This design was run with modified .lib files in place of the original ASAP7 PDK's. Gate delays, capacitances and power were changed (see the excerpt below), so these are not the results of the original ASAP7. The PDK's .lef, .gds and wire RC files are unchanged.

[src/rtl/cpu_pkg.sv]
// Shared definitions for the CPU boot sequencer: FSM states, cpu_rst mode
// encodings and the default code-image size limit.
package cpu_pkg;

  typedef enum logic [2:0] {
    ST_IDLE,
    ST_HDR,
    ST_LOAD,
    ST_GAP,
    ST_RUN,
    ST_ERR
  } state_t;

  localparam logic [1:0] CPU_HOLD = 2'b00;
  localparam logic [1:0] CPU_LOAD = 2'b01;
  localparam logic [1:0] CPU_RUN  = 2'b11;

  localparam int unsigned MAX_WORDS_DEFAULT = 1024;

  // Width of the length header field and of the word counter.
  localparam int unsigned LEN_W = 11;

endpackage

[src/rtl/cpu_boot_wdog.sv]
// Run-time watchdog for the CPU boot sequencer. Counts cycles spent in RUN
// and flags expiry when WDOG_CYCLES-1 is reached without a CPU event.
module cpu_boot_wdog #(
  parameter int unsigned WDOG_CYCLES = 16777216
) (
  input  logic clk,
  input  logic rst,
  input  logic run,
  input  logic evt,
  output logic expire
);

  localparam int unsigned CW = (WDOG_CYCLES > 1) ? $clog2(WDOG_CYCLES) : 1;
  localparam logic [CW-1:0] LAST = CW'(WDOG_CYCLES - 1);

  logic [CW-1:0] cnt_q;

  assign expire = run && !evt && (cnt_q == LAST);

  // Counter runs only in RUN; an event, expiry or leaving RUN clears it.
  always_ff @(posedge clk) begin
    if (rst || !run || evt || expire) begin
      cnt_q <= '0;
    end else begin
      cnt_q <= cnt_q + CW'(1);
    end
  end

endmodule

[src/rtl/cpu_boot_seq.sv]
// CPU boot sequencer: accepts a length header plus a code image, streams it
// into the CPU code RAM over cpu_par with cpu_rst=01, then releases the CPU
// into RUN after a one-cycle hold so the program counter restarts at 0.
// Optional run-time watchdog enabled by defining CPU_BOOT_WDOG_EN.
module cpu_boot_seq
  import cpu_pkg::*;
#(
  parameter int unsigned MAX_WORDS   = MAX_WORDS_DEFAULT,
  parameter int unsigned WDOG_CYCLES = 16777216
) (
  input  logic        clk,
  input  logic        rst,
  input  logic        cmd_start,
  input  logic        cmd_halt,
  input  logic        in_valid,
  input  logic [15:0] in_data,
  output logic        in_ready,
  input  logic        cpu_evt,
  output logic [1:0]  cpu_rst,
  output logic [15:0] cpu_par,
  output logic        running,
  output logic        busy,
  output logic        err,
  output logic        wdog_trip
);

  localparam logic [LEN_W-1:0] MAX_LEN = LEN_W'(MAX_WORDS);

  state_t           state_q, state_d;
  logic [LEN_W-1:0] len_q, len_d;
  logic [LEN_W-1:0] cnt_q, cnt_d;
  logic [1:0]       rst_d;
  logic [15:0]      par_d;
  logic             rdy_d;
  logic             err_d;
  logic             trip_d;
  logic             accept;
  logic             wdog_expire;
  logic [LEN_W-1:0] hdr_len;

  assign accept  = in_valid && in_ready;
  assign hdr_len = in_data[LEN_W-1:0];

`ifdef CPU_BOOT_WDOG_EN
  cpu_boot_wdog #(
    .WDOG_CYCLES (WDOG_CYCLES)
  ) u_wdog (
    .clk    (clk),
    .rst    (rst),
    .run    (state_q == ST_RUN),
    .evt    (cpu_evt),
    .expire (wdog_expire)
  );
`else
  localparam int unsigned unused_wdog_cycles = WDOG_CYCLES;
  logic unused_evt;
  assign unused_evt  = cpu_evt;
  assign wdog_expire = 1'b0;
`endif

  // Next-state and next-output decode; outputs are registered from these.
  always_comb begin
    state_d = state_q;
    len_d   = len_q;
    cnt_d   = cnt_q;
    err_d   = err;
    rst_d   = CPU_HOLD;
    par_d   = '0;
    trip_d  = 1'b0;

    unique case (state_q)
      ST_IDLE: begin
        if (cmd_start) begin
          state_d = ST_HDR;
          err_d   = 1'b0;
        end
      end
      ST_HDR: begin
        if (accept) begin
          if (hdr_len == '0 || hdr_len > MAX_LEN) begin
            state_d = ST_ERR;
          end else begin
            len_d   = hdr_len;
            cnt_d   = '0;
            state_d = ST_LOAD;
          end
        end
      end
      ST_LOAD: begin
        if (cnt_q == len_q) begin
          state_d = ST_GAP;
        end else if (accept) begin
          rst_d = CPU_LOAD;
          par_d = in_data;
          cnt_d = cnt_q + LEN_W'(1);
        end else begin
          state_d = ST_ERR;
        end
      end
      ST_GAP: begin
        state_d = ST_RUN;
      end
      ST_RUN: begin
        if (cmd_start) begin
          state_d = ST_HDR;
        end else if (wdog_expire) begin
          state_d = ST_GAP;
          trip_d  = 1'b1;
        end
      end
      ST_ERR: begin
        if (cmd_start) begin
          state_d = ST_HDR;
          err_d   = 1'b0;
        end
      end
      default: begin
        state_d = ST_IDLE;
      end
    endcase

    if (cmd_halt) begin
      state_d = ST_IDLE;
      rst_d   = CPU_HOLD;
      par_d   = '0;
      trip_d  = 1'b0;
      err_d   = err;
    end

    if (state_d == ST_ERR) begin
      err_d = 1'b1;
    end
    if (state_d == ST_RUN) begin
      rst_d = CPU_RUN;
    end

    rdy_d = (state_d == ST_HDR) || ((state_d == ST_LOAD) && (cnt_d < len_d));
  end

  // State, counters and all outputs registered with synchronous reset.
  always_ff @(posedge clk) begin
    if (rst) begin
      state_q   <= ST_IDLE;
      len_q     <= '0;
      cnt_q     <= '0;
      cpu_rst   <= CPU_HOLD;
      cpu_par   <= '0;
      in_ready  <= 1'b0;
      busy      <= 1'b0;
      running   <= 1'b0;
      err       <= 1'b0;
      wdog_trip <= 1'b0;
    end else begin
      state_q   <= state_d;
      len_q     <= len_d;
      cnt_q     <= cnt_d;
      cpu_rst   <= rst_d;
      cpu_par   <= par_d;
      in_ready  <= rdy_d;
      busy      <= (state_d == ST_HDR) || (state_d == ST_LOAD) || (state_d == ST_GAP);
      running   <= (rst_d == CPU_RUN);
      err       <= err_d;
      wdog_trip <= trip_d;
    end
  end

endmodule

[config.mk]
export PLATFORM = asap7
export DESIGN_NAME = cpu_boot_seq
export DESIGN_NICKNAME = d
export VERILOG_FILES = /design/src/rtl/cpu_pkg.sv /design/src/rtl/cpu_boot_wdog.sv /design/src/rtl/cpu_boot_seq.sv
export SDC_FILE = /design/constraint.sdc
export NUM_CORES = 1
export LEC_CHECK = 0
export ABC_CLOCK_PERIOD_IN_PS = 890
export BUFFER_PORTS_ARGS = -buffer_cell BUFx2_ASAP7_75t_R
export CELL_PAD_IN_SITES_DETAIL_PLACEMENT = 1
export CELL_PAD_IN_SITES_GLOBAL_PLACEMENT = 2
export CORE_MARGIN = 1
export CORE_UTILIZATION = 41
export CORNER = WC
export CTS_BUF_LIST = BUFx2_ASAP7_75t_R BUFx4_ASAP7_75t_R BUFx8_ASAP7_75t_R
export CTS_CLUSTER_SIZE = 30
export DETAILED_ROUTE_END_ITERATION = 8
export PLACE_DENSITY = 0.91
export SLEW_MARGIN = 40
export SYNTH_ARGS = -nofsm -noshare
export SYNTH_HDL_FRONTEND = slang
export SYNTH_SLANG_ARGS = --single-unit
export TNS_END_PERCENT = 5
export WC_NLDM_LIB_FILES = /design/modified/asap7sc7p5t_AO_RVT_SS_nldm_211120.lib /design/modified/asap7sc7p5t_INVBUF_RVT_SS_nldm_220122.lib /design/modified/asap7sc7p5t_OA_RVT_SS_nldm_211120.lib /design/modified/asap7sc7p5t_SIMPLE_RVT_SS_nldm_211120.lib /design/modified/asap7sc7p5t_SEQ_RVT_SS_nldm_220123.lib
[constraint.sdc]
# times in ps, capacitances in fF
create_clock -name clk -period 890 [get_ports clk]
set_input_delay 133.5 -clock clk [delete_from_list [all_inputs] [get_ports clk]]
set_output_delay 133.5 -clock clk [all_outputs]
set_load 0.5 [all_outputs]
[asap7_excerpts/config.mk]
# From asap7/config.mk (excerpt)
# The design's config.mk overrides what is set with ?=.
export DONT_USE_CELLS          = *x1p*_ASAP7* *xp*_ASAP7*
export DONT_USE_CELLS          += SDF* ICG*
export PLACE_DENSITY ?= 0.60
export MIN_ROUTING_LAYER       ?= M2
export MIN_CLK_ROUTING_LAYER   ?= M4
export MAX_ROUTING_LAYER       ?= M7
[asap7_excerpts/tech.lef]
# From asap7/lef/asap7_tech_1x_201209.lef (excerpt)
LAYER M1
  TYPE ROUTING ;
  DIRECTION VERTICAL ;
  PITCH 0.036 ;
  WIDTH 0.018 ;
END M1
LAYER M2
  TYPE ROUTING ;
  DIRECTION HORIZONTAL ;
  WIDTH 0.018 ;
  PITCH 0.045 0.036 ;
END M2
LAYER M3
  TYPE ROUTING ;
  DIRECTION VERTICAL ;
  PITCH 0.036 ;
  WIDTH 0.018 ;
END M3
LAYER M4
  TYPE ROUTING ;
  DIRECTION HORIZONTAL ;
  PITCH 0.048 ;
  WIDTH 0.024 ;
END M4
LAYER M5
  TYPE ROUTING ;
  DIRECTION VERTICAL ;
  PITCH 0.048 ;
  WIDTH 0.024 ;
END M5
LAYER M6
  TYPE ROUTING ;
  DIRECTION HORIZONTAL ;
  PITCH 0.064 ;
  WIDTH 0.032 ;
END M6
LAYER M7
  TYPE ROUTING ;
  DIRECTION VERTICAL ;
  PITCH 0.064 ;
  WIDTH 0.032 ;
  TYPE ROUTING ;
  DIRECTION VERTICAL ;
END M7
# From asap7/lef/asap7sc7p5t_28_R_1x_220121a.lef (excerpt)
SITE asap7sc7p5t
  CLASS CORE ;
  SIZE 0.054 BY 0.270 ;
END asap7sc7p5t
[asap7_excerpts/setRC.tcl]
# From asap7/setRC.tcl (excerpt)
# kohm/um and fF/um, for estimates until the routed wires are extracted.
set_layer_rc -layer M2 -resistance 4.62311E-02 -capacitance 1.84542E-01
set_layer_rc -layer M3 -resistance 3.63251E-02 -capacitance 1.53955E-01
set_layer_rc -layer M4 -resistance 2.03083E-02 -capacitance 1.89434E-01
set_layer_rc -layer M5 -resistance 1.93005E-02 -capacitance 1.71593E-01
set_layer_rc -layer M6 -resistance 1.18619E-02 -capacitance 1.76146E-01
set_layer_rc -layer M7 -resistance 1.25311E-02 -capacitance 1.47030E-01
set_wire_rc -signal -resistance 3.23151E-02 -capacitance 1.73323E-01
set_wire_rc -clock -resistance 5.13971E-02 -capacitance 1.44549E-01
[asap7_excerpts/modified/cells.lib]
/* modified .lib (not the original values) */
/* Excerpt of the modified library that the flow read. It holds, for a selection of cell families,
   the type with the most instances after synthesis of run 1. Some cells of the worst setup path
   after synthesis of run 1 are included. Some of that path's arcs have their delay table, with only
   the index points near the path's slews and loads. Of an arc's conditions, only those that set its
   delay on the path are kept. The other tables are samples, cut to their first index points. Units
   and nominal conditions, the same in each file, are given once. Everything else is left out. */
/* /design/modified/asap7sc7p5t_AO_RVT_SS_nldm_211120.lib (modified) */
library (asap7sc7p5t_AO_RVT_SS_nldm_211120) {
  delay_model : table_lookup;
  capacitive_load_unit (1,ff);
  leakage_power_unit : "1pW";
  time_unit : "1ps";
  voltage_unit : "1V";
  nom_voltage : 0.63;
  lu_table_template (delay_template_7x7_x1) {
    variable_1 : input_net_transition;
    variable_2 : total_output_net_capacitance;
  }
  cell (AO21x1_ASAP7_75t_R) {
    area : 0.08748;
    leakage_power () {
      value : 1467.92;
    }
    pin (Y) {
      direction : output;
      function : "(A1 * A2) + (B)";
      max_capacitance : 46.08;
      timing () {
        related_pin : "A1";
        timing_sense : positive_unate;
        timing_type : combinational;
        cell_rise (delay_template_7x7_x1) {
          index_1 ("20, 40, 80");
          index_2 ("0.72, 1.44, 2.88");
          values ( \
            "22.2887, 26.388, 33.9869", \
            "25.7283, 29.8789, 37.5135", \
            "30.8336, 35.0386, 42.7922" \
          );
        }
      }
    }
    pin (A1) {
      direction : input;
      capacitance : 0.493926;
      rise_capacitance : 0.493926;
      fall_capacitance : 0.486778;
    }
    pin (A2) {
      direction : input;
      capacitance : 0.507122;
      rise_capacitance : 0.506893;
      fall_capacitance : 0.507122;
    }
    pin (B) {
      direction : input;
      capacitance : 0.507975;
      rise_capacitance : 0.504327;
      fall_capacitance : 0.507975;
    }
  }
}
/* /design/modified/asap7sc7p5t_INVBUF_RVT_SS_nldm_220122.lib (modified) */
library (asap7sc7p5t_INVBUF_RVT_SS_nldm_211120) {
  lu_table_template (delay_template_7x7_x1) {
    variable_1 : input_net_transition;
    variable_2 : total_output_net_capacitance;
  }
  power_lut_template (power_template_7x7_x1) {
    variable_1 : input_transition_time;
    variable_2 : total_output_net_capacitance;
  }
  cell (BUFx2_ASAP7_75t_R) {
    area : 0.0729;
    leakage_power () {
      value : 2621.4;
    }
    pin (Y) {
      direction : output;
      function : "A";
      max_capacitance : 92.16;
    }
    pin (A) {
      direction : input;
      capacitance : 0.450785;
      rise_capacitance : 0.450785;
      fall_capacitance : 0.450674;
    }
  }
  cell (BUFx6f_ASAP7_75t_R) {
    area : 0.1458;
    pin (Y) {
      direction : output;
      function : "A";
      max_capacitance : 184.32;
      timing () {
        related_pin : "A";
        timing_sense : positive_unate;
        timing_type : combinational;
        cell_fall (delay_template_7x7_x1) {
          index_1 ("5, 10, 20, 40");
          index_2 ("2.88, 5.76, 11.52");
          values ( \
            "16.873, 19.308, 23.3636", \
            "18.2341, 20.623, 24.6433", \
            "20.7419, 23.1786, 27.2434", \
            "25.6959, 28.1493, 32.1928" \
          );
        }
      }
    }
    pin (A) {
      direction : input;
      capacitance : 0.996124;
      rise_capacitance : 0.996124;
      fall_capacitance : 0.995038;
    }
  }
  cell (INVx1_ASAP7_75t_R) {
    area : 0.04374;
    leakage_power () {
      value : 855.661;
    }
    pin (Y) {
      direction : output;
      function : "!A";
      max_capacitance : 46.08;
      timing () {
        related_pin : "A";
        timing_sense : negative_unate;
        timing_type : combinational;
        cell_rise (delay_template_7x7_x1) {
          index_1 ("5, 10");
          index_2 ("0.72, 1.44");
          values ( \
            "8.14754, 11.9911", \
            "9.59851, 13.4686" \
          );
        }
      }
      internal_power () {
        related_pin : "A";
        rise_power (power_template_7x7_x1) {
          index_1 ("5, 10, 20");
          index_2 ("0.72, 1.44");
          values ( \
            "0.107384, 0.109042", \
            "0.104314, 0.106677", \
            "0.100797, 0.10243" \
          );
        }
      }
    }
    pin (A) {
      direction : input;
      capacitance : 0.64243;
      rise_capacitance : 0.64243;
      fall_capacitance : 0.641704;
    }
  }
}
/* /design/modified/asap7sc7p5t_OA_RVT_SS_nldm_211120.lib (modified) */
library (asap7sc7p5t_OA_RVT_SS_nldm_211120) {
  lu_table_template (delay_template_7x7_x1) {
    variable_1 : input_net_transition;
    variable_2 : total_output_net_capacitance;
  }
  cell (OA21x2_ASAP7_75t_R) {
    area : 0.10206;
    leakage_power () {
      value : 2770.2;
    }
    pin (Y) {
      direction : output;
      function : "(A1 * B) + (A2 * B)";
      max_capacitance : 92.16;
      timing () {
        related_pin : "A1";
        timing_sense : positive_unate;
        timing_type : combinational;
        cell_rise (delay_template_7x7_x1) {
          index_1 ("5, 10");
          index_2 ("1.44, 2.88, 5.76");
          values ( \
            "17.8164, 21.2397, 27.2147", \
            "18.7198, 22.1478, 28.1247" \
          );
        }
      }
    }
    pin (A1) {
      direction : input;
      capacitance : 0.430924;
      rise_capacitance : 0.426998;
      fall_capacitance : 0.430924;
    }
    pin (A2) {
      direction : input;
      capacitance : 0.456056;
      rise_capacitance : 0.456056;
      fall_capacitance : 0.455402;
    }
    pin (B) {
      direction : input;
      capacitance : 0.446551;
      rise_capacitance : 0.446551;
      fall_capacitance : 0.441459;
    }
  }
}
/* /design/modified/asap7sc7p5t_SIMPLE_RVT_SS_nldm_211120.lib (modified) */
library (asap7sc7p5t_SIMPLE_RVT_SS_nldm_211120) {
  lu_table_template (delay_template_7x7_x1) {
    variable_1 : input_net_transition;
    variable_2 : total_output_net_capacitance;
  }
  power_lut_template (power_template_7x7_x1) {
    variable_1 : input_transition_time;
    variable_2 : total_output_net_capacitance;
  }
  cell (AND2x2_ASAP7_75t_R) {
    area : 0.08748;
    leakage_power () {
      value : 2484.31;
    }
    pin (Y) {
      direction : output;
      function : "(A * B)";
      max_capacitance : 92.16;
      internal_power () {
        related_pin : "B";
        rise_power (power_template_7x7_x1) {
          index_1 ("5, 10");
          index_2 ("1.44, 2.88");
          values ( \
            "0.172172, 0.179674", \
            "0.170066, 0.177071" \
          );
        }
      }
    }
    pin (A) {
      direction : input;
      capacitance : 0.389322;
      rise_capacitance : 0.389322;
      fall_capacitance : 0.380324;
    }
    pin (B) {
      direction : input;
      capacitance : 0.426638;
      rise_capacitance : 0.426203;
      fall_capacitance : 0.426638;
    }
  }
  cell (AND5x1_ASAP7_75t_R) {
    area : 0.11664;
    pin (Y) {
      direction : output;
      function : "(A * B * C * D * E)";
      max_capacitance : 368.64;
      timing () {
        related_pin : "E";
        timing_sense : positive_unate;
        timing_type : combinational;
        cell_rise (delay_template_7x7_x1) {
          index_1 ("10, 20, 40, 80");
          index_2 ("5.76, 11.52");
          values ( \
            "83.6061, 117.596", \
            "85.3744, 119.381", \
            "88.3022, 122.317", \
            "93.2175, 127.243" \
          );
        }
      }
    }
    pin (A) {
      direction : input;
      capacitance : 0.418491;
      rise_capacitance : 0.416971;
      fall_capacitance : 0.418491;
    }
    pin (B) {
      direction : input;
      capacitance : 0.376785;
      rise_capacitance : 0.376785;
      fall_capacitance : 0.368555;
    }
    pin (C) {
      direction : input;
      capacitance : 0.375633;
      rise_capacitance : 0.375633;
      fall_capacitance : 0.365935;
    }
    pin (D) {
      direction : input;
      capacitance : 0.375382;
      rise_capacitance : 0.375382;
      fall_capacitance : 0.366224;
    }
    pin (E) {
      direction : input;
      capacitance : 0.40846;
      rise_capacitance : 0.40846;
      fall_capacitance : 0.397306;
    }
  }
  cell (MAJx2_ASAP7_75t_R) {
    area : 0.13122;
    leakage_power () {
      value : 3524.75;
    }
    pin (Y) {
      direction : output;
      function : "(A * B) + (A * C) + (B * C)";
      max_capacitance : 92.16;
      timing () {
        related_pin : "A";
        timing_sense : positive_unate;
        timing_type : combinational;
        cell_rise (delay_template_7x7_x1) {
          index_1 ("5, 10");
          index_2 ("1.44, 2.88, 5.76");
          values ( \
            "29.8074, 35.3435, 44.9305", \
            "31.2413, 36.762, 46.3606" \
          );
        }
      }
    }
    pin (A) {
      direction : input;
      capacitance : 0.444704;
      rise_capacitance : 0.444475;
      fall_capacitance : 0.444704;
    }
    pin (B) {
      direction : input;
      capacitance : 0.836984;
      rise_capacitance : 0.830264;
      fall_capacitance : 0.836984;
    }
    pin (C) {
      direction : input;
      capacitance : 0.706097;
      rise_capacitance : 0.706097;
      fall_capacitance : 0.704731;
    }
  }
  cell (NAND2x1_ASAP7_75t_R) {
    area : 0.08748;
    leakage_power () {
      value : 1468.66;
    }
    pin (Y) {
      direction : output;
      function : "(!A) + (!B)";
      max_capacitance : 46.08;
      timing () {
        related_pin : "A";
        timing_sense : negative_unate;
        timing_type : combinational;
        cell_rise (delay_template_7x7_x1) {
          index_1 ("5, 10, 20");
          index_2 ("0.72, 1.44, 2.88");
          values ( \
            "9.51061, 12.5263, 18.4306", \
            "10.5553, 13.5968, 19.5257", \
            "12.803, 15.8261, 21.7551" \
          );
        }
      }
    }
    pin (A) {
      direction : input;
      capacitance : 0.767666;
      rise_capacitance : 0.767666;
      fall_capacitance : 0.740709;
    }
    pin (B) {
      direction : input;
      capacitance : 0.767289;
      rise_capacitance : 0.767212;
      fall_capacitance : 0.767289;
    }
  }
  cell (NOR2x1_ASAP7_75t_R) {
    area : 0.08748;
    leakage_power () {
      value : 1920.59;
    }
    pin (Y) {
      direction : output;
      function : "(!A * !B)";
      max_capacitance : 46.08;
      timing () {
        related_pin : "A";
        timing_sense : negative_unate;
        timing_type : combinational;
        cell_rise (delay_template_7x7_x1) {
          index_1 ("5, 10, 20");
          index_2 ("0.72, 1.44");
          values ( \
            "10.4585, 13.9461", \
            "11.6826, 15.196", \
            "13.8017, 17.3413" \
          );
        }
      }
    }
    pin (A) {
      direction : input;
      capacitance : 1.04363;
      rise_capacitance : 1.01353;
      fall_capacitance : 1.04363;
    }
    pin (B) {
      direction : input;
      capacitance : 1.06078;
      rise_capacitance : 1.06078;
      fall_capacitance : 1.05886;
    }
  }
  cell (OR4x1_ASAP7_75t_R) {
    area : 0.10206;
    leakage_power () {
      value : 1601.07;
    }
    pin (Y) {
      direction : output;
      function : "(A) + (B) + (C) + (D)";
      max_capacitance : 46.08;
      timing () {
        related_pin : "D";
        timing_sense : positive_unate;
        timing_type : combinational;
        cell_fall (delay_template_7x7_x1) {
          index_1 ("5, 10, 20");
          index_2 ("0.72, 1.44, 2.88, 5.76");
          values ( \
            "43.7992, 48.6473, 56.45, 69.3123", \
            "44.5908, 49.4492, 57.2249, 70.102", \
            "45.9729, 50.8376, 58.6109, 71.4853" \
          );
        }
      }
    }
    pin (A) {
      direction : input;
      capacitance : 0.421031;
      rise_capacitance : 0.421031;
      fall_capacitance : 0.418889;
    }
    pin (B) {
      direction : input;
      capacitance : 0.387509;
      rise_capacitance : 0.382646;
      fall_capacitance : 0.387509;
    }
    pin (C) {
      direction : input;
      capacitance : 0.384448;
      rise_capacitance : 0.37844;
      fall_capacitance : 0.384448;
    }
    pin (D) {
      direction : input;
      capacitance : 0.398959;
      rise_capacitance : 0.391621;
      fall_capacitance : 0.398959;
    }
  }
  cell (TIELOx1_ASAP7_75t_R) {
    area : 0.04374;
    leakage_power () {
      value : 1.53731;
    }
    pin (L) {
      direction : output;
      function : "0";
    }
  }
  cell (XNOR2x1_ASAP7_75t_R) {
    area : 0.17496;
    pin (Y) {
      direction : output;
      function : "(A * B) + (!A * !B)";
      max_capacitance : 46.08;
      timing () {
        related_pin : "B";
        timing_sense : negative_unate;
        timing_type : combinational;
        when : "!A";
        cell_rise (delay_template_7x7_x1) {
          index_1 ("10, 20, 40");
          index_2 ("1.44, 2.88");
          values ( \
            "14.7599, 21.3601", \
            "16.5698, 23.1678", \
            "19.9697, 26.73" \
          );
        }
      }
    }
    pin (A) {
      direction : input;
      capacitance : 1.23986;
      rise_capacitance : 1.22922;
      fall_capacitance : 1.23986;
    }
    pin (B) {
      direction : input;
      capacitance : 1.24771;
      rise_capacitance : 1.24258;
      fall_capacitance : 1.24771;
    }
  }
  cell (XOR2x2_ASAP7_75t_R) {
    area : 0.16038;
    leakage_power () {
      value : 2369.9;
    }
    pin (Y) {
      direction : output;
      function : "(A * !B) + (!A * B)";
      max_capacitance : 92.16;
    }
    pin (A) {
      direction : input;
      capacitance : 0.754057;
      rise_capacitance : 0.697321;
      fall_capacitance : 0.754057;
    }
    pin (B) {
      direction : input;
      capacitance : 0.802029;
      rise_capacitance : 0.802029;
      fall_capacitance : 0.794905;
    }
  }
}
/* /design/modified/asap7sc7p5t_SEQ_RVT_SS_nldm_220123.lib (modified) */
library (asap7sc7p5t_SEQ_RVT_SS_nldm_220123) {
  lu_table_template (delay_template_7x7) {
    variable_1 : input_net_transition;
    variable_2 : total_output_net_capacitance;
  }
  power_lut_template (passive_power_template_7x1) {
    variable_1 : input_transition_time;
  }
  cell (DFFHQNx1_ASAP7_75t_R) {
    area : 0.2916;
    leakage_power () {
      value : 2455.63;
    }
    pin (QN) {
      direction : output;
      function : "IQN";
      max_capacitance : 46.08;
      timing () {
        related_pin : "CLK";
        timing_sense : non_unate;
        timing_type : rising_edge;
        cell_rise (delay_template_7x7) {
          index_1 ("5, 10");
          index_2 ("0.72, 1.44, 2.88");
          values ( \
            "66.1378, 73.4733, 85.4849", \
            "67.8725, 75.203, 87.2203" \
          );
        }
      }
    }
    pin (CLK) {
      direction : input;
      capacitance : 0.379642;
      rise_capacitance : 0.379582;
      fall_capacitance : 0.379642;
      internal_power () {
        when : "(!D * !QN)";
        fall_power (passive_power_template_7x1) {
          index_1 ("5, 10, 20");
          values ( \
            "0.365555, 0.363851, 0.360533" \
          );
        }
      }
    }
    pin (D) {
      direction : input;
      capacitance : 0.446017;
      rise_capacitance : 0.446017;
      fall_capacitance : 0.440858;
    }
    ff (IQN,IQNN) {
      clocked_on : "CLK";
      next_state : "!D";
    }
  }
}
The following results are with the modified .lib, not the original.
# ---- Word-level counts from Yosys, hierarchy flattened
# Cells that the tools add are included.
dict set report word_totals {
  ff_bits 47
  mem_count 0
  latch_bits 0
  out_inout_bits 23
  mem_bits_ro 0
  ram_bits 0
}
dict set report classes {
  bitwise_logic 2
  n_eq_ne 13
  mul 0
  n_shift 0
  div 0
  add_sub_neg 1
  muxes 24
  reduce_logical 14
  order_cmp 2
}
# op count
set op_table {}
lappend op_table {{11-bit 2-to-1 mux} 7}
lappend op_table {{11-bit case mux with 2 select lines} 1}
lappend op_table {{3-bit 2-to-1 mux} 6}
lappend op_table {{3-bit by 2-bit == test with 1-bit output, second input constant} 4}
lappend op_table {{3-bit == test, second input constant} 4}
lappend op_table {{3-bit case mux with 4 select lines} 1}
lappend op_table {{11-bit by 1-bit adder with 11-bit output, second input constant} 1}
lappend op_table {{11-bit == test} 1}
lappend op_table {{11-bit > comparator, second input constant} 1}
lappend op_table {{11-bit zero test} 1}
lappend op_table {{11-bit < comparator} 1}
lappend op_table {{1-bit 2-to-1 mux} 7}
lappend op_table {{3-bit by 1-bit == test with 1-bit output, second input constant} 2}
lappend op_table {{5-bit OR reduction} 1}
lappend op_table {{1-bit logical OR} 4}
lappend op_table {{2-bit 2-to-1 mux} 2}
lappend op_table {{2-bit nonzero test} 2}
lappend op_table {{3-bit zero test} 1}
lappend op_table {{3-bit AND reduction} 1}
lappend op_table {{3-bit OR reduction} 1}
lappend op_table {{2-bit == test, second input constant} 1}
lappend op_table {{1-bit logical AND} 2}
lappend op_table {{2-bit by 1-bit inequality test with 1-bit output, second input constant} 1}
lappend op_table {{1-bit inverter} 2}
lappend op_table {{2-bit OR reduction} 1}

# ---- Logic depth before layout (Yosys ltp)
# Gate-level depths: netlist of run 1.
dict set report logic_depth {
  word_depth 9
  depth_mapped 13
  mapped_depth_nobuf 10
}

# ---- Worst setup path before layout of run 1
# No wires, ideal clock.
dict set report synth_timing {
  kind {input port to flip-flop}
  from {input port in_data[6]}
  to {register in_ready}
  stages 12
  path_buffers 2
  path_slack_ps 308.3
  required_time_ps 883.0
  setup_time_ps 7.0
  t_arrival_ps 574.7
  cell_sequence {OR4x1 > OR4x1 > XNOR2x1 > BUFx3 > AO21x1 > AND5x1 > AOI21x1 > AO32x1 > OR4x1 > AO33x2 > AO33x2 > BUFx6f}
}
dict set report synth_between {
  elab_chain_len 9
  word_cells_on_any_way 18
  cone_classes {2 x order compare; 2 x eq/ne; 10 x mux; 4 x reduce/logical}
}
# item line_no
set synth_rtl {}
lappend synth_rtl {{start, declared} cpu_boot_seq.sv:16} ;# input logic [15:0] in_data,
lappend synth_rtl {{branches (longest 8 deep; another with 11-bit > comparator)} --}
lappend synth_rtl {{1-bit logical OR (*)} cpu_boot_seq.sv:137} ;# rdy_d = (state_d == ST_HDR) || ((state_d == ST_LOAD) && (cnt_d < len_d));
lappend synth_rtl {{end signal, assigned} cpu_boot_seq.sv:159} ;# in_ready <= rdy_d;
lappend synth_rtl {{end, declared} cpu_boot_seq.sv:17} ;# output logic in_ready,
# Every way passes the cells marked *.
# A chain may end at the register's enable or synchronous reset.

# ---- Final worst setup path of run 1
# Same ends and word-level chain as after synthesis.

# ---- The excerpt's cells in the synthesized netlist of run 1
# cell_type count area_um2
set synth_cells_by_type {}
lappend synth_cells_by_type {INVx1 50 2.187}
lappend synth_cells_by_type {DFFHQNx1 46 13.414}
lappend synth_cells_by_type {AND2x2 32 2.799}
lappend synth_cells_by_type {AO21x1 25 2.187}
lappend synth_cells_by_type {NAND2x1 17 1.487}
lappend synth_cells_by_type {NOR2x1 17 1.487}
lappend synth_cells_by_type {OA21x2 16 1.633}
lappend synth_cells_by_type {BUFx2 16 1.166}
lappend synth_cells_by_type {OR4x1 12 1.225}
lappend synth_cells_by_type {XOR2x2 11 1.764}
lappend synth_cells_by_type {BUFx6f 3 0.437}
lappend synth_cells_by_type {XNOR2x1 2 0.350}
lappend synth_cells_by_type {AND5x1 2 0.233}
lappend synth_cells_by_type {MAJx2 1 0.131}
lappend synth_cells_by_type {TIELOx1 1 0.044}
lappend synth_cells_by_type {{other types (23)} 99 11.329}
lappend synth_cells_by_type {{all cells} 350 41.874}

# ---- Slew, load and delay along the worst setup path after synthesis of run 1
# No wires, ideal clock.
dict set report synth_path_start {
  kind {input port to flip-flop}
  input_arrival_ps 133.5
}
# cell_type pins edge_in_out in_slew_ps fanout output_load_fF arc_delay_ps
set synth_arcs {}
lappend synth_arcs {OR4x1 D->Y fall->fall 0.0 1 0.40 40.9}
lappend synth_arcs {OR4x1 D->Y fall->fall 14.6 4 2.85 57.7}
lappend synth_arcs {XNOR2x1 B->Y fall->rise 33.9 5 2.67 24.7}
lappend synth_arcs {BUFx3 A->Y rise->rise 36.5 10 4.52 29.0}
lappend synth_arcs {AO21x1 A1->Y rise->rise 20.2 4 1.86 28.7}
lappend synth_arcs {AND5x1 E->Y rise->rise 26.1 1 1.02 58.3}
lappend synth_arcs {AOI21x1 B->Y rise->fall 26.7 1 0.41 11.1}
lappend synth_arcs {AO32x1 A3->Y fall->fall 11.5 1 0.40 34.7}
lappend synth_arcs {OR4x1 D->Y fall->fall 12.3 1 0.43 42.9}
lappend synth_arcs {AO33x2 B3->Y fall->fall 14.9 1 0.38 46.9}
lappend synth_arcs {AO33x2 A2->Y fall->fall 15.2 1 1.00 48.2}
lappend synth_arcs {BUFx6f A->Y fall->fall 17.8 1 0.44 18.1}
dict set report synth_capture {
  t_arrival_ps 574.7
  required_time_ps 883.0
  path_slack_ps 308.3
}

The following results are with the modified .lib, not the original.
==> qor.json, run 1 <==
{
  "run_status": "finished clean",
  "vias": 3064,
  "worst_hold_path_type": "flip-flop to flip-flop",
  "slew_headroom_pct": 48.9,
  "cts_root_buf": "BUFx2",
  "die_y_microns": 12.1,
  "multiInputGateArea_sq_um": 24.3,
  "worst_setup_path_endpoint": "in_ready$_SDFF_PP0_",
  "hold_violations": 0,
  "critPathKind": "input pin to flip-flop",
  "worst-r2r-cell-count": 10,
  "synth_simple_gate_area_share_pct": 28.5,
  "drcViolationCount": 0,
  "finalNonFillerCells": 451,
  "final_min_period_over_clock_period_pct": 69.4,
  "layout_cell_share_with_drive_strength_beyond_1_pct": 38.7,
  "clkSlewWorstSetupHoldPaths_ps": 45,
  "drv.max_cap_violation_count": 0,
  "timing.reg2reg.setup_slack_ps": 316,
  "core.rowCount": 37,
  "grt_usage_pct": 7.41,
  "worst_skew_pair.late_latency_ps": 57,
  "cts_setup_buffers": 0,
  "yosysTopAreaCellShare_pct": 32.0,
  "synth_comb_area_leader": "simple AND/OR/NAND/NOR gates",
  "post_placement_cell_count": 443,
  "mappedNetlistNets": 372,
  "globalplace.congestion": 0.562,
  "count_of_buffer_and_inverter_cells_on_the_critical_path": 1,
  "regArea_sq_um": 13.4,
  "grt_pass1_vias": 2877,
  "netlist_area_sq_um": 41.9,
  "grt_first_pass_wirelength_microns": 1410,
  "antenna_left": 0,
  "power.net_switching_uw": 17.6,
  "ir_drop_v": 0.000590,
  "cts_resized": 0,
  "total_design_power_uw": 69.2,
  "worstReg2RegEnd": "in_ready$_SDFF_PP0_",
  "tritoncts_num_sinks": 46,
  "hold_path_startpoint": "err$_SDFFE_PP0P_",
  "vias_per_cell": 6.79,
  "regToRegStartpoint": "cnt_q[0]$_SDFF_PP0_",
  "synthToLayoutAreaGrowth_pct": 9.40,
  "cp_top_family": "simple AND/OR/NAND/NOR gates",
  "core_sq_um": 100,
  "pwr_density_cell_mw_per_mm2": 1510,
  "synth.largest_area_cell": "DFFHQNx1",
  "cp-startpoint": "in_data[6]",
  "synth_compound_gate_area_share_pct": 21.8,
  "num_cts_buffers": 5,
  "yosysMostFrequentCell": "INVx1",
  "fillcell_total": 684,
  "synth_top_cells_by_count": "50 x INVx1, 46 x DFFHQNx1, 32 x AND2x2",
  "clock_power_share_pct": 33.8,
  "clock_path_buffers": 2,
  "setup_repair_after_global_routing_missed_its_margin": "no",
  "endpoint_kind": "flip-flop",
  "die-area_sq_um": 147,
  "static-leakage-power_nw": 706,
  "critical_path_arrival_ps": 673,
  "wirelength_microns": 893,
  "io_pins": 45,
  "clock.fmax_ghz": 1.62,
  "largest_net_degree_at_the_start_of_global_routing": 21,
  "dr.pass1.iters": 4,
  "syn_inst": 350,
  "ys_types": 38,
  "path_cells": "BUFx2 -> OR4x1 -> OR4x1 -> XNOR2x1 -> NAND2x1 -> AND5x1 -> AOI21x1 -> AO32x1 -> OR4x1 -> AO33x2 -> AO33x2",
  "ctsHoldBuffers": 0,
  "detail_route.iter0.violations": 62,
  "routed_wire_length_per_instance_microns": 1.98,
  "htreeDepth": 2,
  "buffer_ports.inserted": 42,
  "synth.ff_latch_count": 46,
  "portion_of_the_post_synthesis_area_used_by_sequential_elements_pct": 32.0,
  "cp_common_cell": "OR4x1",
  "synth.area.top_cells": "DFFHQNx1 32%, AND2x2 6.7%, AO21x1 5.2%, INVx1 5.2%, XOR2x2 4.2%",
  "fin_setup_tns_ps": 0,
  "timing.critical_path.slowest_cell_delay_ps": 88,
  "crit_slowest_cell": "NAND2x1",
  "detailed_place_hpwl_microns": 674,
  "setup_viol_count_final": 0,
  "width_of_the_die_microns": 12.1,
  "timing.critical_path.fanout_max": 20,
  "cp.depth": 11,
  "antenna_cells_inserted": 0,
  "start_util_pct": 41.7,
  "final.hold.worst_slack_ps": 76.1,
  "cp.required_ps": 945,
  "yosys_most_used_dff": "DFFHQNx1",
  "tightest_slew_ps": 164,
  "seq_power_share_pct": 56.6,
  "grt_overflow_total": 0,
  "post_synth_fa_ha_maj_area_fraction_pct": 0.313,
  "report.final.slew_viol_count": 0,
  "final_core_utilization_pct": 45.7,
  "yosys.area_share.xor_xnor_pct": 7.35,
  "nets": 398,
  "clock-skew-final_ps": 6.17,
  "asyncSetResetFlopFracSynth_pct": 0,
  "switching_share_pct": 25.4,
  "combinationalPowerShare_pct": 9.6,
  "worst_setup_path_start_kind": "input pin",
  "cts_tree": "built",
  "internal_power_uw": 50.9,
  "finalCriticalPeriod_ps": 618,
  "avgSynthCellArea_sq_um": 0.120,
  "synth_warnings": 1
}
state kept, by name (all words and copies together), names as in the netlist:
signal    count
err           1
len_q        11
cpu_rst       2
in_ready      1
state_q       3
cpu_par      16
busy          1
cnt_q        11
how the worst min path moves through the flow:
stage                                   to  slack, ps  cells past startpoint
after floorplan           err$_SDFFE_PP0P_         76                      3
final                     err$_SDFFE_PP0P_         76                      3
after global placement    err$_SDFFE_PP0P_         76                      3
after global routing      err$_SDFFE_PP0P_         82                      3
after CTS                 err$_SDFFE_PP0P_         77                      3
after detailed placement  err$_SDFFE_PP0P_         77                      3
cell type report:
| class | instances | share of cell area [%] |
|---|---|---|
| clock buffers | 6 | 1.18 |
| clock inverters | 2 | 0.286 |
| inverters | 50 | 4.77 |
| multi-input cells | 230 | 53.0 |
| flip-flops and latches | 46 | 29.3 |
| well taps | 74 | 4.71 |
| tie cells | 1 | 0.0955 |
| repair buffers | 42 | 6.68 |
through the flow:
step	instance area, sq um	setup WS [ps]
floorplan	41.9	308
global placement	45.1	215
detailed placement	45.1	210
CTS	45.8	277
global route	45.8	265
finish	45.8	272
tightest hold or removal path, stage by stage (launching register included):
cell and delay [ps]:
DFFHQNx1 75, INVx1 13, OAI21x1 7, AOI21x1 8
cell families after synthesis:
group / Yosys count
adders and majority gates: 1
and+or+nand+nor: 129
AOI/OAI and AO/OA: 81
xor gates and xnor gates: 19
buffers and inverters: 73
other: 1
DFF: 46
power by group through the flow:
stage	registers, mW	logic, mW	clock network [mW]
final	0.0392	0.00661	0.0234
after global routing	0.0392	0.00695	0.0254
after CTS	0.0392	0.00664	0.0238
after detailed placement	0.0409	0.00661	0
after global placement	0.0409	0.00658	0
after floorplan	0.0408	0.00467	0
cell usage in the layout (no fill, tap or decap), types with 7 or more instances in the layout:
master and count:
XOR2x2 11, OA21x2 16, INVx1 50, OR2x2 9, BUFx2 47, OA211x2 8, DFFHQNx1 46, AND3x1 19
AO21x1 25, OR4x1 12, NAND2x1 17, OR3x1 12, NOR2x1 17, AND2x2 32, AOI21x1 7
routing by layer:
layer	GRT usage, %	wire [microns]	up-vias
M7	0	0	-
M4	2.30	65	23
M6	0	0	0
M3	14.4	420	135
M5	1.79	18	0
M2	17.6	388	1675
M1	-	-	1231
No activity file was read; power rests on OpenSTA's default activity.
==> inputs of run 2 (changes only) <==
ABC_CLOCK_PERIOD_IN_PS = 560   (was 890)
CORE_UTILIZATION = 34   (was 41)
PLACE_DENSITY = 0.81   (was 0.91)
clock period = 560 ps   (was 890 ps; I/O delays follow)
The following results are with the modified .lib, not the original.
==> run 2 against run 1 <==
Net effect: clock skew is 1.8 ps lower; via count is 4.6% higher; non-clock buffer count rose by 26; critical path depth decreased by 1; largest cell class unchanged; wire length is 8.3% higher; sequential power rose by 59%; utilization fell by 5.2 points; hold slack got worse by 32 ps; largest power group unchanged; die area grew 17%; first-iteration DRC count is 3.2% higher.
==> qor.json, run 2 (synthesis gave the netlist of run 1 again) <==
{
  "top_layer_used": "M5",
  "globalplace.congestion": 0.578,
  "grt_overflow_total": 0,
  "multiInputGateArea_sq_um": 24.3,
  "seq_power_share_pct": 54.9,
  "detail_route.iter0.violations": 64,
  "total_design_power_uw": 114,
  "num_cts_buffers": 5,
  "buffer_ports.inserted": 42,
  "clock.fmax_ghz": 1.85,
  "report.final.slew_viol_count": 0,
  "hold_violations": 0,
  "vias": 3206,
  "run_status": "finished clean",
  "routed_wire_length_per_instance_microns": 2.00,
  "antenna_left": 0,
  "dr.pass1.iters": 3,
  "antenna_cells_inserted": 0,
  "width_of_the_die_microns": 13.1,
  "final_min_period_over_clock_period_pct": 96.6,
  "most_flop_heavy_register": "cpu_par",
  "fin_setup_tns_ps": 0,
  "m4RoutedLength_microns": 78,
  "cp.required_ps": 616,
  "clock-skew-final_ps": 4.41,
  "slew_headroom_pct": 51.3,
  "wirelength_microns": 967,
  "drcViolationCount": 0,
  "combinationalPowerShare_pct": 10.1,
  "critical_path_arrival_ps": 597,
  "finalCriticalPeriod_ps": 541,
  "fillcell_total": 796,
  "grt_first_pass_wirelength_microns": 1520,
  "static-leakage-power_nw": 788,
  "tightest_slew_ps": 156,
  "die-area_sq_um": 172,
  "grt_usage_pct": 7.07,
  "worst_hold_path_type": "input pin to flip-flop",
  "clock_path_buffers": 2,
  "setup_repair_after_global_routing_missed_its_margin": "no",
  "nets": 424,
  "cts_resized": 0,
  "tritoncts_num_sinks": 46,
  "cts_root_buf": "BUFx4",
  "reg_top3": "cpu_par x16, cnt_q x11, len_q x11",
  "worst_setup_path_start_kind": "flip-flop",
  "endpoint_kind": "flip-flop",
  "worst_skew_pair.late_latency_ps": 59,
  "core.rowCount": 40,
  "pwr_density_cell_mw_per_mm2": 2360,
  "wl_m2_microns": 409,
  "core_sq_um": 120,
  "detailed_place_hpwl_microns": 765,
  "layout_setup_ws_ps": 19.0,
  "cts_setup_buffers": 0,
  "start_util_pct": 35.0,
  "clock_power_share_pct": 35.0,
  "dp_slack_ps": 5.21,
  "setup_viol_count_final": 0,
  "htreeDepth": 2,
  "largest_register_ff_count": 16,
  "switching_share_pct": 25.9,
  "io_pins": 45,
  "timing.critical_path.fanout_max": 6,
  "power.net_switching_uw": 29.5,
  "drv.max_cap_violation_count": 0,
  "ir_drop_v": 0.00114,
  "synthToLayoutAreaGrowth_pct": 15.5,
  "die_y_microns": 13.1,
  "leading_cell_types_in_the_layout_fill_and_taps_excluded": "50 x INVx1, 46 x DFFHQNx1, 42 x BUFx2",
  "vias_per_cell": 6.64,
  "ctsHoldBuffers": 0,
  "internal_power_uw": 83.7,
  "regArea_sq_um": 13.4,
  "largest_net_degree_at_the_start_of_global_routing": 18,
  "dr_wl_m3_microns": 460,
  "mostFrequentLayoutCell": "INVx1",
  "layout_cell_share_with_drive_strength_beyond_1_pct": 42.7,
  "clkSlewWorstSetupHoldPaths_ps": 29,
  "grt_pass1_vias": 3142,
  "critPathKind": "flip-flop to flip-flop",
  "cts_tree": "built",
  "final_core_utilization_pct": 40.5
}
==> run 2: changes by cell type in the layout (fill, tap and decap cells not counted), sizes merged <==
| cell | change |
|---|---|
| INV | +1 |
| BUF | +25 |
==> run 2: layout make-up <==
class / count / area share (%)
Clock buffer: 5 / 1.06
Clock inverter: 3 / 0.422
Inverter: 50 / 4.52
Multi-Input combinational cell: 230 / 50.2
Sequential cell: 46 / 27.7
Tap cell: 80 / 4.82
Tie cell: 1 / 0.0904
Timing Repair Buffer: 68 / 11.2
==> run 2: worst paths after layout <==
path                             from                endpoint  slack [ps]  depth (start not counted)
setup / recovery  cnt_q[1]$_SDFF_PP0_     in_ready$_SDFF_PP0_          19                         10
hold / removal            in_data[15]  cpu_par[15]$_SDFF_PP0_          44                          2
setup reg to reg  cnt_q[1]$_SDFF_PP0_     in_ready$_SDFF_PP0_          19                         10
hold reg to reg      err$_SDFFE_PP0P_        err$_SDFFE_PP0P_          78                          3
==> run 2: power by group through the flow <==
| stage | registers (mW) | logic (mW) | clock network, mW |
|---|---|---|---|
| global route | 0.0625 | 0.0121 | 0.0426 |
| finish | 0.0625 | 0.0116 | 0.0399 |
| global placement | 0.0648 | 0.0115 | 0 |
| floorplan | 0.0649 | 0.00709 | 0 |
| CTS | 0.0625 | 0.0116 | 0.0408 |
| detailed placement | 0.0648 | 0.0115 | 0 |
==> run 2: worst max-delay path: stages, from the launching register on <==
cell,delay (ps)
DFFHQNx1,94
OR3x1,48
OR2x2,36
OR4x1,53
OR4x1,66
AO21x1,35
OA33x2,33
OA211x2,32
OR4x1,42
AO33x2,49
AO33x2,47
==> run 2: metal layers <==
layer / GRT usage [%] / up-vias
M4: 1.71 / 15
M7: 0 / -
M1: - / 1283
M2: 16.7 / 1778
M5: 1.76 / 0
M3: 14.3 / 130
M6: 0 / 0
==> run 2: per-stage QoR <==
stage	cell area [sq um]	instances	hold WS, ps
finish	48.4	483	43.8
global route	48.4	483	41.5
CTS	48.4	483	43.7
detailed placement	47.6	475	79.3
global placement	47.6	475	77.8
floorplan	41.9	350	76.0
==> inputs of run 3 (changes only) <==
CORE_ASPECT_RATIO = 0.6   (was default)
The following results are with the modified .lib, not the original.
==> run 3 against run 2 <==
Net effect: worst setup slack got worse by 7.9 ps; sequential power barely moved; via count rose by 4.3%; count of clock-buffer cells in the layout rose by 1; clock power barely moved; critical path depth did not move; global-route usage rose by 0.29 points; largest cell class unchanged.
==> qor.json, run 3 (synthesis gave the netlist of run 1 again) <==
{
  "layout_cell_share_with_drive_strength_beyond_1_pct": 43.2,
  "critical_path_arrival_ps": 604,
  "wirelength_microns": 1030,
  "dr.pass1.iters": 3,
  "num_cts_buffers": 5,
  "post_placement_cell_count": 461,
  "antenna_left": 0,
  "globalplace.congestion": 0.571,
  "drcViolationCount": 0,
  "run_status": "finished clean",
  "timing.reg2reg.setup_slack_ps": 11,
  "worst_hold_path_type": "input pin to flip-flop",
  "reg_top3": "cpu_par x16, cnt_q x11, len_q x11",
  "report.final.slew_viol_count": 0,
  "clock-skew-final_ps": 4.15,
  "finalNonFillerCells": 469,
  "cts_tree": "built",
  "core_sq_um": 119,
  "detailed_place_hpwl_microns": 817,
  "worst_setup_path_start_kind": "flip-flop",
  "cts_root_buf": "BUFx4",
  "fin_setup_tns_ps": 0,
  "critPathKind": "flip-flop to flip-flop",
  "fillcell_total": 789,
  "total_design_power_uw": 114,
  "clock.fmax_ghz": 1.82,
  "start_util_pct": 35.1,
  "die_y_microns": 10.6,
  "buffer_ports.inserted": 42,
  "hold_path_startpoint": "in_data[15]",
  "final_core_utilization_pct": 40.4,
  "routed_wire_length_per_instance_microns": 2.19,
  "ir_drop_v": 0.000693,
  "slew_headroom_pct": 56.0,
  "pwr_density_cell_mw_per_mm2": 2370,
  "setup_viol_count_final": 0,
  "core.rowCount": 31,
  "worst_skew_pair.late_latency_ps": 58,
  "grt_first_pass_wirelength_microns": 1570,
  "largest_net_degree_at_the_start_of_global_routing": 18,
  "grt_overflow_total": 0,
  "width_of_the_die_microns": 16.3,
  "crit_slowest_cell": "DFFHQNx1",
  "final.hold.worst_slack_ps": 46.6,
  "endpoint_kind": "flip-flop",
  "leading_cell_types_in_the_layout_fill_and_taps_excluded": "50 x INVx1, 46 x DFFHQNx1, 43 x BUFx2",
  "grt_pass1_vias": 3021,
  "detail_route.iter0.violations": 71,
  "hold_violations": 0,
  "regToRegStartpoint": "len_q[9]$_SDFF_PP0_",
  "antenna_cells_inserted": 0,
  "cp.required_ps": 615,
  "vias_per_cell": 7.13,
  "timing.critical_path.slowest_cell_delay_ps": 92,
  "die-area_sq_um": 173,
  "timing.critical_path.fanout_max": 9,
  "most_flop_heavy_register": "cpu_par",
  "cp-startpoint": "len_q[9]$_SDFF_PP0_",
  "multiInputGateArea_sq_um": 24.3,
  "finalCriticalPeriod_ps": 549,
  "regArea_sq_um": 13.4,
  "path_cells": "XOR2x2 -> OR4x1 -> OA31x2 -> AND4x1 -> XNOR2x2 -> OA21x2 -> OA211x2 -> OR4x1 -> AO33x2 -> AO33x2",
  "cts_setup_buffers": 0,
  "tightest_slew_ps": 141,
  "static-leakage-power_nw": 802,
  "tritoncts_num_sinks": 46,
  "cts_resized": 0,
  "synthToLayoutAreaGrowth_pct": 15.1,
  "htreeDepth": 2,
  "drv.max_cap_violation_count": 0,
  "clock_path_buffers": 2,
  "mostFrequentLayoutCell": "INVx1",
  "setup_repair_after_global_routing_missed_its_margin": "no",
  "nets": 428,
  "clkSlewWorstSetupHoldPaths_ps": 28,
  "vias": 3345,
  "grt_usage_pct": 7.36,
  "largest_register_ff_count": 16,
  "ctsHoldBuffers": 0,
  "final_min_period_over_clock_period_pct": 98.0,
  "io_pins": 45
}
[run 3: cell count changes in the layout (fill, tap and decap cells not counted), sizes merged]
cell | before | now
BUF | 73 | 78
INV | 53 | 52
[run 3: power breakdown]
group	internal, mW	switching [mW]
combinational	0.00565	0.00542
sequential	0.0623	0.000223
clock	0.0168	0.0229
total	0.0848	0.0286
[run 3: worst paths after layout]
path / endpoint / cells past startpoint
setup / recovery: in_ready$_SDFF_PP0_ / 10
hold / removal: cpu_par[15]$_SDFF_PP0_ / 2
hold reg to reg: err$_SDFFE_PP0P_ / 3
setup reg to reg: in_ready$_SDFF_PP0_ / 10
[run 3: final cells by class]
| cell class | instances | share of cell area [%] |
|---|---|---|
| Clock buffer | 6 | 1.21 |
| Clock inverter | 2 | 0.272 |
| Tie cell | 1 | 0.0908 |
| Tap cell | 62 | 3.75 |
| Sequential cell | 46 | 27.8 |
| Inverter | 50 | 4.54 |
| Timing Repair Buffer | 72 | 11.9 |
| Multi-Input combinational cell | 230 | 50.4 |
[run 3: critical path, delay by kind of cell, from the launching register on]
kind | cells | cell delay [ps]
DFF | 1 | 92
and+or+nand+nor | 3 | 170
AOI/OAI and AO/OA | 5 | 186
xor gates and xnor gates | 2 | 94
[run 3: per-stage QoR]
step | instance area, sq um | setup WS, ps
4_1_cts | 48.2 | 16.7
3_3_place_gp | 47.5 | -0.584
3_5_place_dp | 47.5 | -6.34
2_1_floorplan | 41.9 | 15.7
6_report | 48.2 | 11.0
5_1_grt | 48.2 | 4.79
[run 3: layer usage]
| layer | part of all wire (%) | track usage, % | routed length, microns | up-vias |
|---|---|---|---|---|
| M2 | 51 | 21.0 | 522 | 1847 |
| M4 | 9.7 | 2.26 | 100 | 18 |
| M6 | 0 | 0 | 0 | 0 |
| M5 | 1.5 | 1.41 | 15 | 0 |
| M1 | - | - | - | 1290 |
| M7 | 0 | 0 | 0 | - |
| M3 | 38 | 11.4 | 390 | 190 |
